$ cat src/rtl/tiny_axi_pkg.sv
// Shared types for the three-master command/response mux:
// FSM encoding, beat-length width and watchdog counter width.
package tiny_axi_pkg;

    typedef enum logic [1:0] {
        IDLE = 2'd0,
        ADDR = 2'd1,
        RESP = 2'd2,
        FIN  = 2'd3
    } state_e;

    localparam int BLW = 4;
    localparam int TCW = 8;

    function automatic logic onehot3(input logic [2:0] s);
        return (s == 3'b001) || (s == 3'b010) || (s == 3'b100);
    endfunction

    function automatic logic [1:0] sel_idx(input logic [2:0] s);
        if (s[2])
            return 2'd2;
        else if (s[1])
            return 2'd1;
        else
            return 2'd0;
    endfunction

endpackage

$ cat src/rtl/bus_watchdog.sv
// Counts idle response cycles; expired_o fires in the cycle
// that would bring the count up to TMO.
module bus_watchdog
    import tiny_axi_pkg::*;
#(
    parameter int TMO = 255
) (
    input  logic clk,
    input  logic rst,
    input  logic clr_i,
    input  logic en_i,
    output logic expired_o
);

    logic [TCW-1:0] cnt_q, cnt_d;

    always_comb begin
        cnt_d = cnt_q;
        if (clr_i)
            cnt_d = '0;
        else if (en_i)
            cnt_d = cnt_q + 1'b1;
    end

    assign expired_o = en_i && (cnt_q == TCW'(TMO - 1));

    always_ff @(posedge clk) begin
        if (rst)
            cnt_q <= '0;
        else
            cnt_q <= cnt_d;
    end

endmodule

$ cat src/rtl/tiny_axi_mux3.sv
// Three-master to one-slave command mux with per-transaction
// ownership, multi-beat reads and a response timeout.
module tiny_axi_mux3
    import tiny_axi_pkg::*;
#(
    parameter int AW  = 32,
    parameter int DW  = 32,
    parameter int TMO = 255
) (
    input  logic              clk,
    input  logic              rst,
    input  logic [2:0]        sel,
    output logic [2:0]        finish,
    input  logic [2:0]        m_avalid,
    input  logic [2:0]        m_awe,
    input  logic [3*AW-1:0]   m_aaddr,
    input  logic [3*DW-1:0]   m_wdata,
    input  logic [3*BLW-1:0]  m_alen,
    output logic [2:0]        m_aready,
    output logic [2:0]        m_rvalid,
    output logic [DW-1:0]     m_rdata,
    output logic              m_rerr,
    output logic              s_avalid,
    input  logic              s_aready,
    output logic              s_awe,
    output logic [AW-1:0]     s_aaddr,
    output logic [DW-1:0]     s_wdata,
    output logic [BLW-1:0]    s_alen,
    input  logic              s_rvalid,
    input  logic [DW-1:0]     s_rdata
);

    state_e         state_q, state_d;
    logic [1:0]     own_q, own_d;
    logic [BLW-1:0] beat_q, beat_d;

    logic           ow_avalid, ow_we;
    logic [AW-1:0]  ow_addr;
    logic [DW-1:0]  ow_wdata;
    logic [BLW-1:0] ow_alen;
    logic [2:0]     own_bit;
    logic           wd_clr, wd_en, tmo_exp;

    assign ow_avalid = m_avalid[own_q];
    assign ow_we     = m_awe[own_q];
    assign ow_addr   = m_aaddr[int'(own_q)*AW +: AW];
    assign ow_wdata  = m_wdata[int'(own_q)*DW +: DW];
    assign ow_alen   = m_alen[int'(own_q)*BLW +: BLW];
    assign own_bit   = 3'b001 << own_q;

    // Any beat restarts the idle count; outside RESP it is held at zero.
    assign wd_en  = (state_q == RESP) && !s_rvalid;
    assign wd_clr = (state_q != RESP) || s_rvalid;

    bus_watchdog #(
        .TMO(TMO)
    ) u_wd (
        .clk      (clk),
        .rst      (rst),
        .clr_i    (wd_clr),
        .en_i     (wd_en),
        .expired_o(tmo_exp)
    );

    always_comb begin
        state_d  = state_q;
        own_d    = own_q;
        beat_d   = beat_q;
        finish   = '0;
        m_aready = '0;
        m_rvalid = '0;
        m_rdata  = '0;
        m_rerr   = 1'b0;
        s_avalid = 1'b0;
        s_awe    = 1'b0;
        s_aaddr  = '0;
        s_wdata  = '0;
        s_alen   = '0;
        unique case (state_q)
            IDLE: begin
                if (onehot3(sel)) begin
                    state_d = ADDR;
                    own_d   = sel_idx(sel);
                end
            end
            ADDR: begin
                s_avalid = ow_avalid;
                s_awe    = ow_we;
                s_aaddr  = ow_addr;
                s_wdata  = ow_wdata;
                s_alen   = ow_alen;
                m_aready = s_aready ? own_bit : 3'b000;
                if (ow_avalid && s_aready) begin
                    beat_d  = ow_we ? '0 : ow_alen;
                    state_d = RESP;
                end
            end
            RESP: begin
                if (s_rvalid) begin
                    m_rvalid = own_bit;
                    m_rdata  = s_rdata;
                    if (beat_q == '0)
                        state_d = FIN;
                    else
                        beat_d = beat_q - 1'b1;
                end else if (tmo_exp) begin
                    m_rvalid = own_bit;
                    m_rerr   = 1'b1;
                    state_d  = FIN;
                end
            end
            FIN: begin
                finish  = own_bit;
                state_d = IDLE;
            end
            default: state_d = IDLE;
        endcase
        // Outputs are quiet for the whole reset cycle, whatever the state.
        if (rst) begin
            finish   = '0;
            m_aready = '0;
            m_rvalid = '0;
            m_rdata  = '0;
            m_rerr   = 1'b0;
            s_avalid = 1'b0;
            s_awe    = 1'b0;
            s_aaddr  = '0;
            s_wdata  = '0;
            s_alen   = '0;
        end
    end

    always_ff @(posedge clk) begin
        if (rst) begin
            state_q <= IDLE;
            own_q   <= 2'd0;
            beat_q  <= '0;
        end else begin
            state_q <= state_d;
            own_q   <= own_d;
            beat_q  <= beat_d;
        end
    end

endmodule
$ cat config.mk
export PLATFORM = ihp-sg13g2
export DESIGN_NAME = tiny_axi_mux3
export DESIGN_NICKNAME = d
export VERILOG_FILES = /design/src/rtl/tiny_axi_pkg.sv /design/src/rtl/bus_watchdog.sv /design/src/rtl/tiny_axi_mux3.sv
export SDC_FILE = /design/constraint.sdc
export NUM_CORES = 1
export LEC_CHECK = 0
export BUFFER_PORTS_ARGS = -buffer_cell sg13g2_buf_2
export CAP_MARGIN = 10
export CORE_MARGIN = 20
export CORE_UTILIZATION = 41
export CTS_BUF_LIST = sg13g2_buf_4
export DETAILED_ROUTE_END_ITERATION = 6
export GPL_ROUTABILITY_DRIVEN = 0
export PLACE_DENSITY = 0.9
export SLEW_MARGIN = 30
export SYNTH_ARGS = -nofsm -noshare
export SYNTH_HDL_FRONTEND = slang
export SYNTH_SLANG_ARGS = --single-unit
$ cat constraint.sdc
create_clock -name clk -period 3.3 [get_ports clk]
set_clock_uncertainty 0.2 [all_clocks]
set_input_delay 0.66 -clock clk [delete_from_list [all_inputs] [get_ports clk]]
set_output_delay 0.66 -clock clk [all_outputs]
set_load 0.02 [all_outputs]
==> results of run 1 <==
## worst register-to-register path, stage delays in order, from the launching register on
cell,delay (ps)
dfrbpq_1,310
buf_1,210
buf_1,190
mux2_1,210
a221oi_1,220
nand2b_1,110
and3_1,110
nor4_2,140
## power by group
part | internal (uW) | switching, uW
logic | 209 | 186
registers | 271 | 6.29
clock network | 55.5 | 45.6
total | 535 | 238
## path summary, 6_finish.rpt
kind / slack, ps / depth (start not counted) / endpoint
worst max register to register: 1460 / 7 / beat_q[0]
worst min register to register: 120 / 2 / u_wd.cnt_q[7]
worst max-delay path: 710 / 7 / s_wdata[26]
worst min-delay path: 120 / 2 / u_wd.cnt_q[7]
## metal layers
layer	track usage [%]	vias to the layer above
Metal1	-	2208
Metal2	38.0	2106
Metal3	19.3	255
Metal4	1.10	4
Metal5	0	-
## final cells by class
class,instances,area [um^2],area share [%]
flip-flops and latches,16,784,9.31
tie cells,16,116,1.38
inverters,6,34.5,0.410
clock buffers,5,72.6,0.862
repair buffers,409,3630,43.1
multi-input cells,340,3780,44.9
## cells in the mapped netlist (all sizes together)
cell type | count | area, um^2
xor2 | 5 | 72.6
nor2 | 93 | 675
and2 | 35 | 318
dfrbpq | 16 | 784
xnor2 | 5 | 72.6
nand3 | 4 | 36.3
a21oi | 9 | 81.6
mux2 | 72 | 1310
nand2b | 6 | 54.4
and3 | 1 | 12.7
or2 | 1 | 9.07
or3 | 2 | 25.4
tiehi | 1 | 7.26
nand2 | 9 | 65.3
or4 | 1 | 14.5
a221oi | 1 | 14.5
nand4 | 2 | 21.8
buf | 41 | 374
nor3 | 5 | 45.4
nor2b | 7 | 67.1
nor4 | 3 | 43.5
a22oi | 71 | 770
o21ai | 8 | 72.6
inv | 6 | 34.5
## cells in the final DEF, fill, tap and decap left out
master | Yosys | routed
a21oi_1 | 9 | 9
a221oi_1 | 1 | 1
a22oi_1 | 71 | 71
and2_1 | 35 | 35
and3_1 | 1 | 1
buf_1 | 26 | 48
buf_2 | 11 | 360
buf_4 | 1 | 6
dfrbpq_1 | 16 | 16
inv_1 | 5 | 5
inv_2 | 1 | 1
mux2_1 | 72 | 72
nand2_1 | 9 | 9
nand2b_1 | 6 | 6
nand3_1 | 4 | 4
nand4_1 | 2 | 2
nor2_1 | 93 | 93
nor2b_1 | 6 | 6
nor2b_2 | 1 | 1
nor3_1 | 5 | 5
nor4_1 | 2 | 2
nor4_2 | 1 | 1
o21ai_1 | 8 | 8
or2_1 | 1 | 1
or3_1 | 2 | 2
or4_1 | 1 | 1
tiehi | 1 | 16
xnor2_1 | 5 | 5
xor2_1 | 5 | 5
## state kept, by name, indices dropped and copies added, names as in the netlist
register,count
u_wd.cnt_q,8
state_q,2
own_q,2
beat_q,4
## cells by family (layout without fill, tap and decap cells)
logic type | after synthesis | count (layout)
flip-flops | 16 | 16
other | 1 | 16
AO/OA/AOI/OAI | 89 | 89
multiplexers | 72 | 72
buffers and inverters | 47 | 420
XOR/XNOR | 10 | 10
AND/OR/NAND/NOR | 169 | 169
## through the flow
step                      instance area (um^2)  cells  hold WS, ps
final                                     8420    792          122
after global routing                      8420    792          151
after CTS                                 8420    792          128
after detailed placement                  8340    787          118
after global placement                    8340    787          109
after floorplan                           5090    419         98.4
==> qor.csv, run 1 <==
stage,metric,value,unit
power,power,774,uW
drt,vias,4573,
critical_path,slowest_delay,310,ps
run,cap_viol_max_count,0,
finish,syn_to_final_growth,69.0,%
critical_path,r2r-start,own_q[1],
drt,drt_wl_total,24900,um
timing,setup_viol,0,
clock_tree,postCtsHoldBufs,0,
power,ir_worst_vdd,1.89,mV
drt,drc,0,
hold_path,hold_path.class,reg -> reg,
critical_path,crit_type,reg -> out,
synth,seq_area_frac_synth,15.7,%
critical_path,worst_setup_path_start_kind,flop,
synth,synth_compound_area_share,18.9,%
floorplan,core,11600,um^2
finish,drive_gt1_share,46.6,%
hold_path,hold_path_startpoint,u_wd.cnt_q[7],
placement,place_ws,729,ps
synth,synthMuxAreaShare,26.2,%
global_routing,grt_usage,14.0,%
global_routing,grt_pass1_wl,34200,um
global_routing,grt_overflow,0,
finish,diodes,0,
placement,hpwl,22500,um
critical_path,cp-end-kind,output pin,
clock_tree,ctsLongestPathBuffers,2,
drt,first_iter_violations,295,
timing,finalCriticalPeriod,2590,ps
timing,setup_tns,0,ps
clock_tree,numClockSinks,16,
synth,yosys_warnings,1,
power,p_leak,0.273,uW
floorplan,dieHeight,150,um
timing,rsz0062_at_grt,false,
synth,yosysUniqueCellTypes,30,
critical_path,crit_start,own_q[1],
synth,synth_comb_area_leader,simple AND/OR/NAND/NOR gates,
floorplan,row_count,28,
drt,post_drt_wl_per_cell,31.4,um
clock_tree,cts_root_buf,buf_4,
critical_path,cp_top_family,buffers and inverters,
synth,post_synth_instance_area,4980,um^2
clock_tree,cts_resized,0,
clock_tree,clock_latency,180,ps
floorplan,tap_cells,0,
timing,relSlewSlack,86.0,%
clock_tree,cts_buffers,5,
global_routing,grt_pass1_vias,4338,
critical_path,cp.required,2440,ps
timing,drv_fanout,0,
finish,nets,1043,
timing,worst_slew_pin_slew,351,ps
critical_path,cp_max_fo,8,
timing,final-max-slew-violation-count,0,
status,outcome,"complete, no violations",
floorplan,dieArea,22600,um^2
critical_path,critPathSlowestCell,dfrbpq_1,
drt,drt_pass1_iterations,4,
global_routing,grt_max_degree,9,
finish,fillerInstances,539,
drt,vias_per_cell,5.77,
drt,wl_metal3,10100,um
drt,ant_nets,0,
synth,ys_ff_latch,16,
synth,synth_xor_area_share,2.92,%
finish,fin_util,72.3,%
timing,worst_slack,708,ps
synth,syn_inst,404,
synth,syn_area_per_cell,12.3,um^2
floorplan,io_pins,361,
clock_tree,cts_tree,built,
clock_tree,postCtsSetupRepairBufs,0,
drt,wl_metal4,1780,um
critical_path,path_buf_inv,4,
drt,drt-metal2-wl,13000,um
floorplan,initial_core_util,42.8,%
timing,fmax,386,MHz
placement,port_buffers,360,
critical_path,cp_common_cell,buf_1,
drt,highest_layer,Metal5,
timing,post-route-period-util,78.6,%
synth,synth-simple-area-share,27.9,%
power,p_per_area,91.9,nW/um^2
critical_path,path_cells,buf_1 -> buf_1 -> buf_1 -> mux2_1 -> a22oi_1 -> nor2_1 -> buf_2,
clock_tree,clkTransAtPathRegs,40,ps
global_routing,antenna_found_initial,0,
clock_tree,htreeDepth,2,
timing,hold_viol,0,
floorplan,die_w,150,um
critical_path,crit_arrival,1730,ps
No activity file was read; power rests on OpenSTA's default activity.
==> run 2, diff against run 1 <==
Settings changed: CORE_UTILIZATION 41 to 38, PLACE_DENSITY 0.9 to 0.84.
Clock period 3.3 ns to 2.5 ns, I/O delays scaled along.
==> run 2 against run 1 <==
  * Routed wire length shrank 4.1%
  * Highest routed layer unchanged
  * Global-route usage shrank 1.1 points
  * Critical path type is now in -> out
  * Largest cell class unchanged
  * Die area grew 5.8%
  * Register-to-register slack lost 750 ps
  * First-iteration DRC count grew 25%
  * Worst setup slack lost 430 ps
==> qor.csv, run 2 (synthesis results as in run 1) <==
stage,metric,value,unit,change
power,seq_power_share,36.1,%,was 35.8%
timing,drv_fanout,0,,unchanged
power,p_leak,0.315,uW,was 0.273 uW
timing,worst_slack,282,ps,was 708 ps
drt,first_iter_violations,368,,was 295
finish,largest_reg_flops,8,,unchanged
placement,placed_cells,791,,was 787
drt,wl_metal4,1030,um,was 1780 um
clock_tree,htreeDepth,2,,unchanged
timing,rsz0062_at_grt,false,,unchanged
global_routing,grt_overflow,0,,unchanged
drt,drt_wl_total,23800,um,was 24900 um
floorplan,dieArea,23900,um^2,was 22600 um^2
clock_tree,numClockSinks,16,,unchanged
clock_tree,cts_tree,built,,unchanged
critical_path,crit_type,in -> out,,was reg -> out
critical_path,worst_setup_path_start_kind,input pin,,was flop
finish,syn_to_final_growth,69.4,%,was 69.0%
critical_path,cp.required,1800,ps,was 2440 ps
finish,reg.largest.list,"u_wd.cnt_q (8), beat_q (4)",,unchanged
global_routing,grt_pass1_wl,33800,um,was 34200 um
timing,hold_slack,134,ps,was 122 ps
timing,setup_viol,0,,unchanged
critical_path,ff2ff_setup_slack,710,ps,was 1460 ps
finish,final_common_cell,buf_2,,unchanged
clock_tree,cts_root_buf,buf_4,,unchanged
clock_tree,clkTransAtPathRegs,30,ps,was 40 ps
critical_path,rr_worst_depth,6,,was 7
finish,nets,1047,,was 1043
finish,diodes,0,,unchanged
critical_path,critPathSlowestCell,nand2_1,,was dfrbpq_1
timing,post-route-period-util,88.7,%,
finish,instances_no_fill,796,,was 792
power,ir_worst_vdd,5.37,mV,was 1.89 mV
floorplan,tap_cells,0,,unchanged
timing,relSlewSlack,85.7,%,was 86.0%
power,power,1010,uW,was 774 uW
critical_path,r2r-start,own_q[1],,unchanged
finish,drive_gt1_share,46.2,%,was 46.6%
critical_path,crit_end,s_aaddr[2],,was s_wdata[26]
critical_path,crit_arrival,1520,ps,was 1730 ps
run,cap_viol_max_count,0,,unchanged
placement,hpwl,21700,um,was 22500 um
finish,fillerInstances,683,,was 539
floorplan,die_w,154,um,was 150 um
global_routing,grt_pass1_vias,4337,,was 4338
drt,vias_per_cell,5.52,,was 5.77
finish,regMostFlops,u_wd.cnt_q,,unchanged
global_routing,antenna_found_initial,0,,unchanged
critical_path,crit_start,rst,,was own_q[1]
timing,setup_tns,0,ps,unchanged
critical_path,cp_max_fo,8,,unchanged
global_routing,grt_max_degree,9,,unchanged
timing,fmax,451,MHz,
power,pwr-share-clk,12.7,%,was 13.1%
power,p_per_area,120,nW/um^2,was 91.9 nW/um^2
power,switchingPower,306,uW,was 238 uW
finish,final_cell_mix,"buf_2, nor2_1, mux2_1, a22oi_1, buf_1",,unchanged
floorplan,io_pins,361,,unchanged
timing,final-max-slew-violation-count,0,,unchanged
floorplan,initial_core_util,39.8,%,was 42.8%
critical_path,reg2reg_to,beat_q[0],,unchanged
drt,drc,0,,unchanged
floorplan,row_count,29,,was 28
drt,post_drt_wl_per_cell,30.0,um,was 31.4 um
power,combPwrFrac,51.3,%,was 51.1%
clock_tree,postCtsHoldBufs,0,,unchanged
power,p_int,707,uW,was 535 uW
timing,hold_viol,0,,unchanged
clock_tree,cts_resized,0,,unchanged
critical_path,slowest_delay,210,ps,was 310 ps
global_routing,grt_usage,12.9,%,was 14.0%
drt,wl_metal3,10500,um,was 10100 um
power,switching_share,30.2,%,was 30.8%
drt,vias,4390,,was 4573
drt,ant_nets,0,,unchanged
clock_tree,ctsLongestPathBuffers,2,,unchanged
floorplan,dieHeight,154,um,was 150 um
placement,place_ws,269,ps,was 729 ps
floorplan,core,12500,um^2,was 11600 um^2
clock_tree,cts_buffers,5,,unchanged
placement,port_buffers,360,,unchanged
critical_path,cp-end-kind,output pin,,unchanged
clock_tree,postCtsSetupRepairBufs,0,,unchanged
critical_path,path_cells,buf_2 -> inv_1 -> nand2_1 -> buf_1 -> buf_1 -> nor2_1 -> buf_2,,was buf_1 -> buf_1 -> buf_1 -> mux2_1 -> a22oi_1 -> nor2_1 -> buf_2
drt,drt_pass1_iterations,4,,unchanged
timing,finalCriticalPeriod,2220,ps,
status,outcome,"complete, no violations",,unchanged
drt,drt-metal2-wl,12300,um,was 13000 um
hold_path,hold_path.class,reg -> reg,,unchanged
clock_tree,clock_latency,180,ps,about the same
timing,worst_slew_pin_slew,358,ps,was 351 ps
==> run 2: final cells by class <==
cell class,instances,area [um^2],area share (%)
Timing Repair Buffer,413,3650,43.3
Inverter,6,34.5,0.409
Sequential cell,16,784,9.29
Clock buffer,5,72.6,0.860
Tie cell,16,116,1.38
Multi-Input combinational cell,340,3780,44.8
==> run 2: power groups by stage <==
| stage | combinational, uW | sequential, uW | clock (uW) |
|---|---|---|---|
| finish | 519 | 366 | 128 |
| detailed placement | 511 | 369 | 0 |
| floorplan | 290 | 365 | 0 |
| global route | 556 | 366 | 141 |
| CTS | 514 | 366 | 131 |
| global placement | 499 | 369 | 0 |
==> run 2: critical path: cells and delay by family <==
kind / cells / cell delay, ps
and+or+nand+nor: 2 / 310
buffers and inverters: 5 / 700
==> run 2: worst min path at each step <==
| stage | from | to | slack (ps) | cells past startpoint |
|---|---|---|---|---|
| after floorplan | u_wd.cnt_q[7] | u_wd.cnt_q[7] | 100 | 2 |
| after global placement | u_wd.cnt_q[7] | u_wd.cnt_q[7] | 110 | 2 |
| after detailed placement | u_wd.cnt_q[7] | u_wd.cnt_q[7] | 120 | 2 |
| after CTS | u_wd.cnt_q[7] | u_wd.cnt_q[7] | 140 | 2 |
| after global routing | u_wd.cnt_q[7] | u_wd.cnt_q[7] | 180 | 2 |
| final | u_wd.cnt_q[7] | u_wd.cnt_q[7] | 130 | 2 |
==> run 2: per-stage QoR <==
| stage | utilization (%) | area (um^2) |
|---|---|---|
| after floorplan | - | 5090 |
| after global placement | 66.8 | 8370 |
| after detailed placement | 66.8 | 8370 |
| after CTS | 67.4 | 8440 |
| after global routing | 67.4 | 8440 |
| final | 67.4 | 8440 |
==> run 2: layer usage <==
layer / track usage (%) / part of all wire (%)
Metal2: 33.6 / 51
Metal3: 19.4 / 44
Metal4: 0.289 / 4.3
Metal5: 0 / 0.067
==> run 3, diff against run 2 <==
Clock period 2.5 ns to 2.4 ns, I/O delays scaled along.
==> run 3 against run 2 <==
  * Global-route usage grew 0.18 points
  * Sequential power rose by 4%
  * Die area is the same
  * Final cell count rose by 0.25%
  * Register-to-register slack got worse by 180 ps
  * Routed wire length up 3.2%
  * Hold slack got worse by 5.6 ps
  * Cell area up 0.28%
  * Clock power increased by 6%
  * Flip-flop and latch count is the same
  * Largest cell class unchanged
  * Highest routed layer unchanged
==> qor.csv, run 3 (synthesis results as in run 1) <==
stage,metric,value,unit,change
global_routing,antenna_found_initial,0,,unchanged
global_routing,gr-usage-metal4,0.328,%,was 0.289%
critical_path,rr_worst_depth,6,,unchanged
finish,final_cell_mix,"buf_2, nor2_1, mux2_1, a22oi_1, buf_1",,unchanged
critical_path,cp.required,1720,ps,was 1800 ps
floorplan,io_pins,361,,unchanged
floorplan,core,12500,um^2,unchanged
timing,post-route-period-util,91.1,%,
timing,final-max-slew-violation-count,0,,unchanged
drt,wl_metal4,1360,um,was 1030 um
hold_path,hold_path.class,reg -> reg,,unchanged
drt,drt_pass1_iterations,5,,was 4
clock_tree,htreeDepth,2,,unchanged
finish,largest_reg_flops,8,,unchanged
critical_path,cp-end-kind,output pin,,unchanged
clock_tree,cts_root_buf,buf_4,,unchanged
power,switching_share,30.6,%,was 30.2%
global_routing,grt.busiest_layer,Metal2,,unchanged
power,p_leak,0.315,uW,about the same
critical_path,crit_arrival,1510,ps,was 1520 ps
placement,port_buffers,360,,unchanged
power,p_int,738,uW,was 707 uW
critical_path,cp_max_fo,8,,unchanged
global_routing,grt_max_degree,9,,unchanged
drt,drt-metal2-wl,12500,um,was 12300 um
placement,place_area,8390,um^2,was 8370 um^2
clock_tree,clkTransAtPathRegs,30,ps,about the same
placement,place_ws,228,ps,was 269 ps
finish,syn_to_final_growth,69.9,%,was 69.4%
power,power,1060,uW,was 1010 uW
drt,vias_per_cell,5.71,,was 5.52
global_routing,grt_overflow,0,,unchanged
clock_tree,cts_resized,0,,unchanged
drt,drc,0,,unchanged
drt,wl_metal3,10700,um,was 10500 um
drt,drt_wl_total,24600,um,was 23800 um
clock_tree,postCtsHoldBufs,0,,unchanged
power,ir_worst_vdd,2.89,mV,was 5.37 mV
finish,nets,1049,,was 1047
critical_path,worst_setup_path_start_kind,input pin,,unchanged
timing,worst_slack,213,ps,was 282 ps
power,combPwrFrac,51.5,%,was 51.3%
finish,regMostFlops,u_wd.cnt_q,,unchanged
timing,finalCriticalPeriod,2190,ps,
status,outcome,"complete, no violations",,unchanged
global_routing,grt_pass1_vias,4260,,was 4337
floorplan,initial_core_util,39.8,%,unchanged
timing,relSlewSlack,84.8,%,was 85.7%
timing,setup_tns,0,ps,unchanged
hold_path,hold_end,u_wd.cnt_q[7],,unchanged
drt,ant_nets,0,,unchanged
run,cap_viol_max_count,0,,unchanged
critical_path,r2r-start,own_q[0],,was own_q[1]
clock_tree,numClockSinks,16,,unchanged
global_routing,grt.metal2_usage,34.2,%,was 33.6%
finish,reg.largest.list,"u_wd.cnt_q (8), beat_q (4)",,unchanged
finish,drive_gt1_share,46.7,%,was 46.2%
hold_path,holdPathStages,2,,unchanged
timing,drv_fanout,0,,unchanged
placement,hpwl,22300,um,was 21700 um
drt,vias,4557,,was 4390
floorplan,row_count,29,,unchanged
clock_tree,cts_tree,built,,unchanged
clock_tree,cts_buffers,5,,unchanged
timing,setup_viol,0,,unchanged
timing,hold_slack,129,ps,was 134 ps
timing,rsz0062_at_grt,false,,unchanged
finish,final_common_cell,buf_2,,unchanged
timing,fmax,457,MHz,
floorplan,dieHeight,154,um,unchanged
finish,diodes,0,,unchanged
power,seq_power_share,35.8,%,was 36.1%
critical_path,crit_type,in -> out,,unchanged
global_routing,grt_pass1_wl,34300,um,was 33800 um
power,switchingPower,326,uW,was 306 uW
drt,first_iter_violations,345,,was 368
clock_tree,ctsLongestPathBuffers,2,,unchanged
timing,worst_slew_pin_slew,380,ps,was 358 ps
clock_tree,clock_latency,180,ps,about the same
hold_path,hold_path_startpoint,u_wd.cnt_q[7],,unchanged
floorplan,tap_cells,0,,unchanged
critical_path,reg2reg_to,beat_q[0],,unchanged
clock_tree,postCtsSetupRepairBufs,0,,unchanged
power,pwr-share-clk,12.8,%,was 12.7%
floorplan,dieArea,23900,um^2,unchanged
drt,post_drt_wl_per_cell,30.8,um,was 30.0 um
floorplan,die_w,154,um,unchanged
global_routing,metal3_usage,19.5,%,was 19.4%
global_routing,grt_usage,13.1,%,was 12.9%
critical_path,ff2ff_setup_slack,530,ps,was 710 ps
timing,hold_viol,0,,unchanged
power,p_per_area,126,nW/um^2,was 120 nW/um^2
finish,final_area,8460,um^2,was 8440 um^2
==> run 3: changes by cell type in the layout (fill, tap and decap cells not counted), sizes merged <==
cell / before / now
buf: 418 / 420
==> run 3: cell type report <==
class / count / area, um^2
Clock buffer: 5 / 72.6
Fill cell: 672 / 4060
Inverter: 6 / 34.5
Multi-Input combinational cell: 340 / 3780
Sequential cell: 16 / 784
Tie cell: 16 / 116
Timing Repair Buffer: 415 / 3670
==> run 3: worst max-delay path by stage <==
stage                     startpoint  depth (start not counted)    endpoint  slack, ps
after floorplan                  rst                          5  s_aaddr[0]        680
after global placement           rst                          7    s_avalid        280
after detailed placement         rst                          7   s_alen[2]        230
after CTS                        rst                          7   s_alen[2]        220
after global routing             rst                          7   s_alen[2]        130
final                            rst                          7   s_alen[2]        210
==> run 3: worst max-delay path, cell delays in order <==
cell and delay (ps):
buf_2 80, inv_1 130, nand2_1 240, buf_2 180, buf_1 170, nor2_1 100, buf_2 120
==> run 3: stage by stage <==
step                      cells  util [%]
after floorplan             419         -
after global placement      793      67.0
after detailed placement    793      67.0
after CTS                   798      67.6
after global routing        798      67.6
final                       798      67.6
==> run 3: per-layer routing <==
metal / share of wire (%) / up-vias
Metal1: - / 2221
Metal2: 51 / 2110
Metal3: 44 / 222
Metal4: 5.5 / 4
Metal5: 0.24 / -
==> run 3: power groups by stage <==
stage | Sequential (uW) | Combinational, uW | Clock, uW
2_1_floorplan | 380 | 302 | 0
3_3_place_gp | 384 | 523 | 0
3_5_place_dp | 385 | 540 | 0
4_1_cts | 381 | 541 | 139
5_1_grt | 381 | 585 | 155
6_report | 381 | 548 | 136
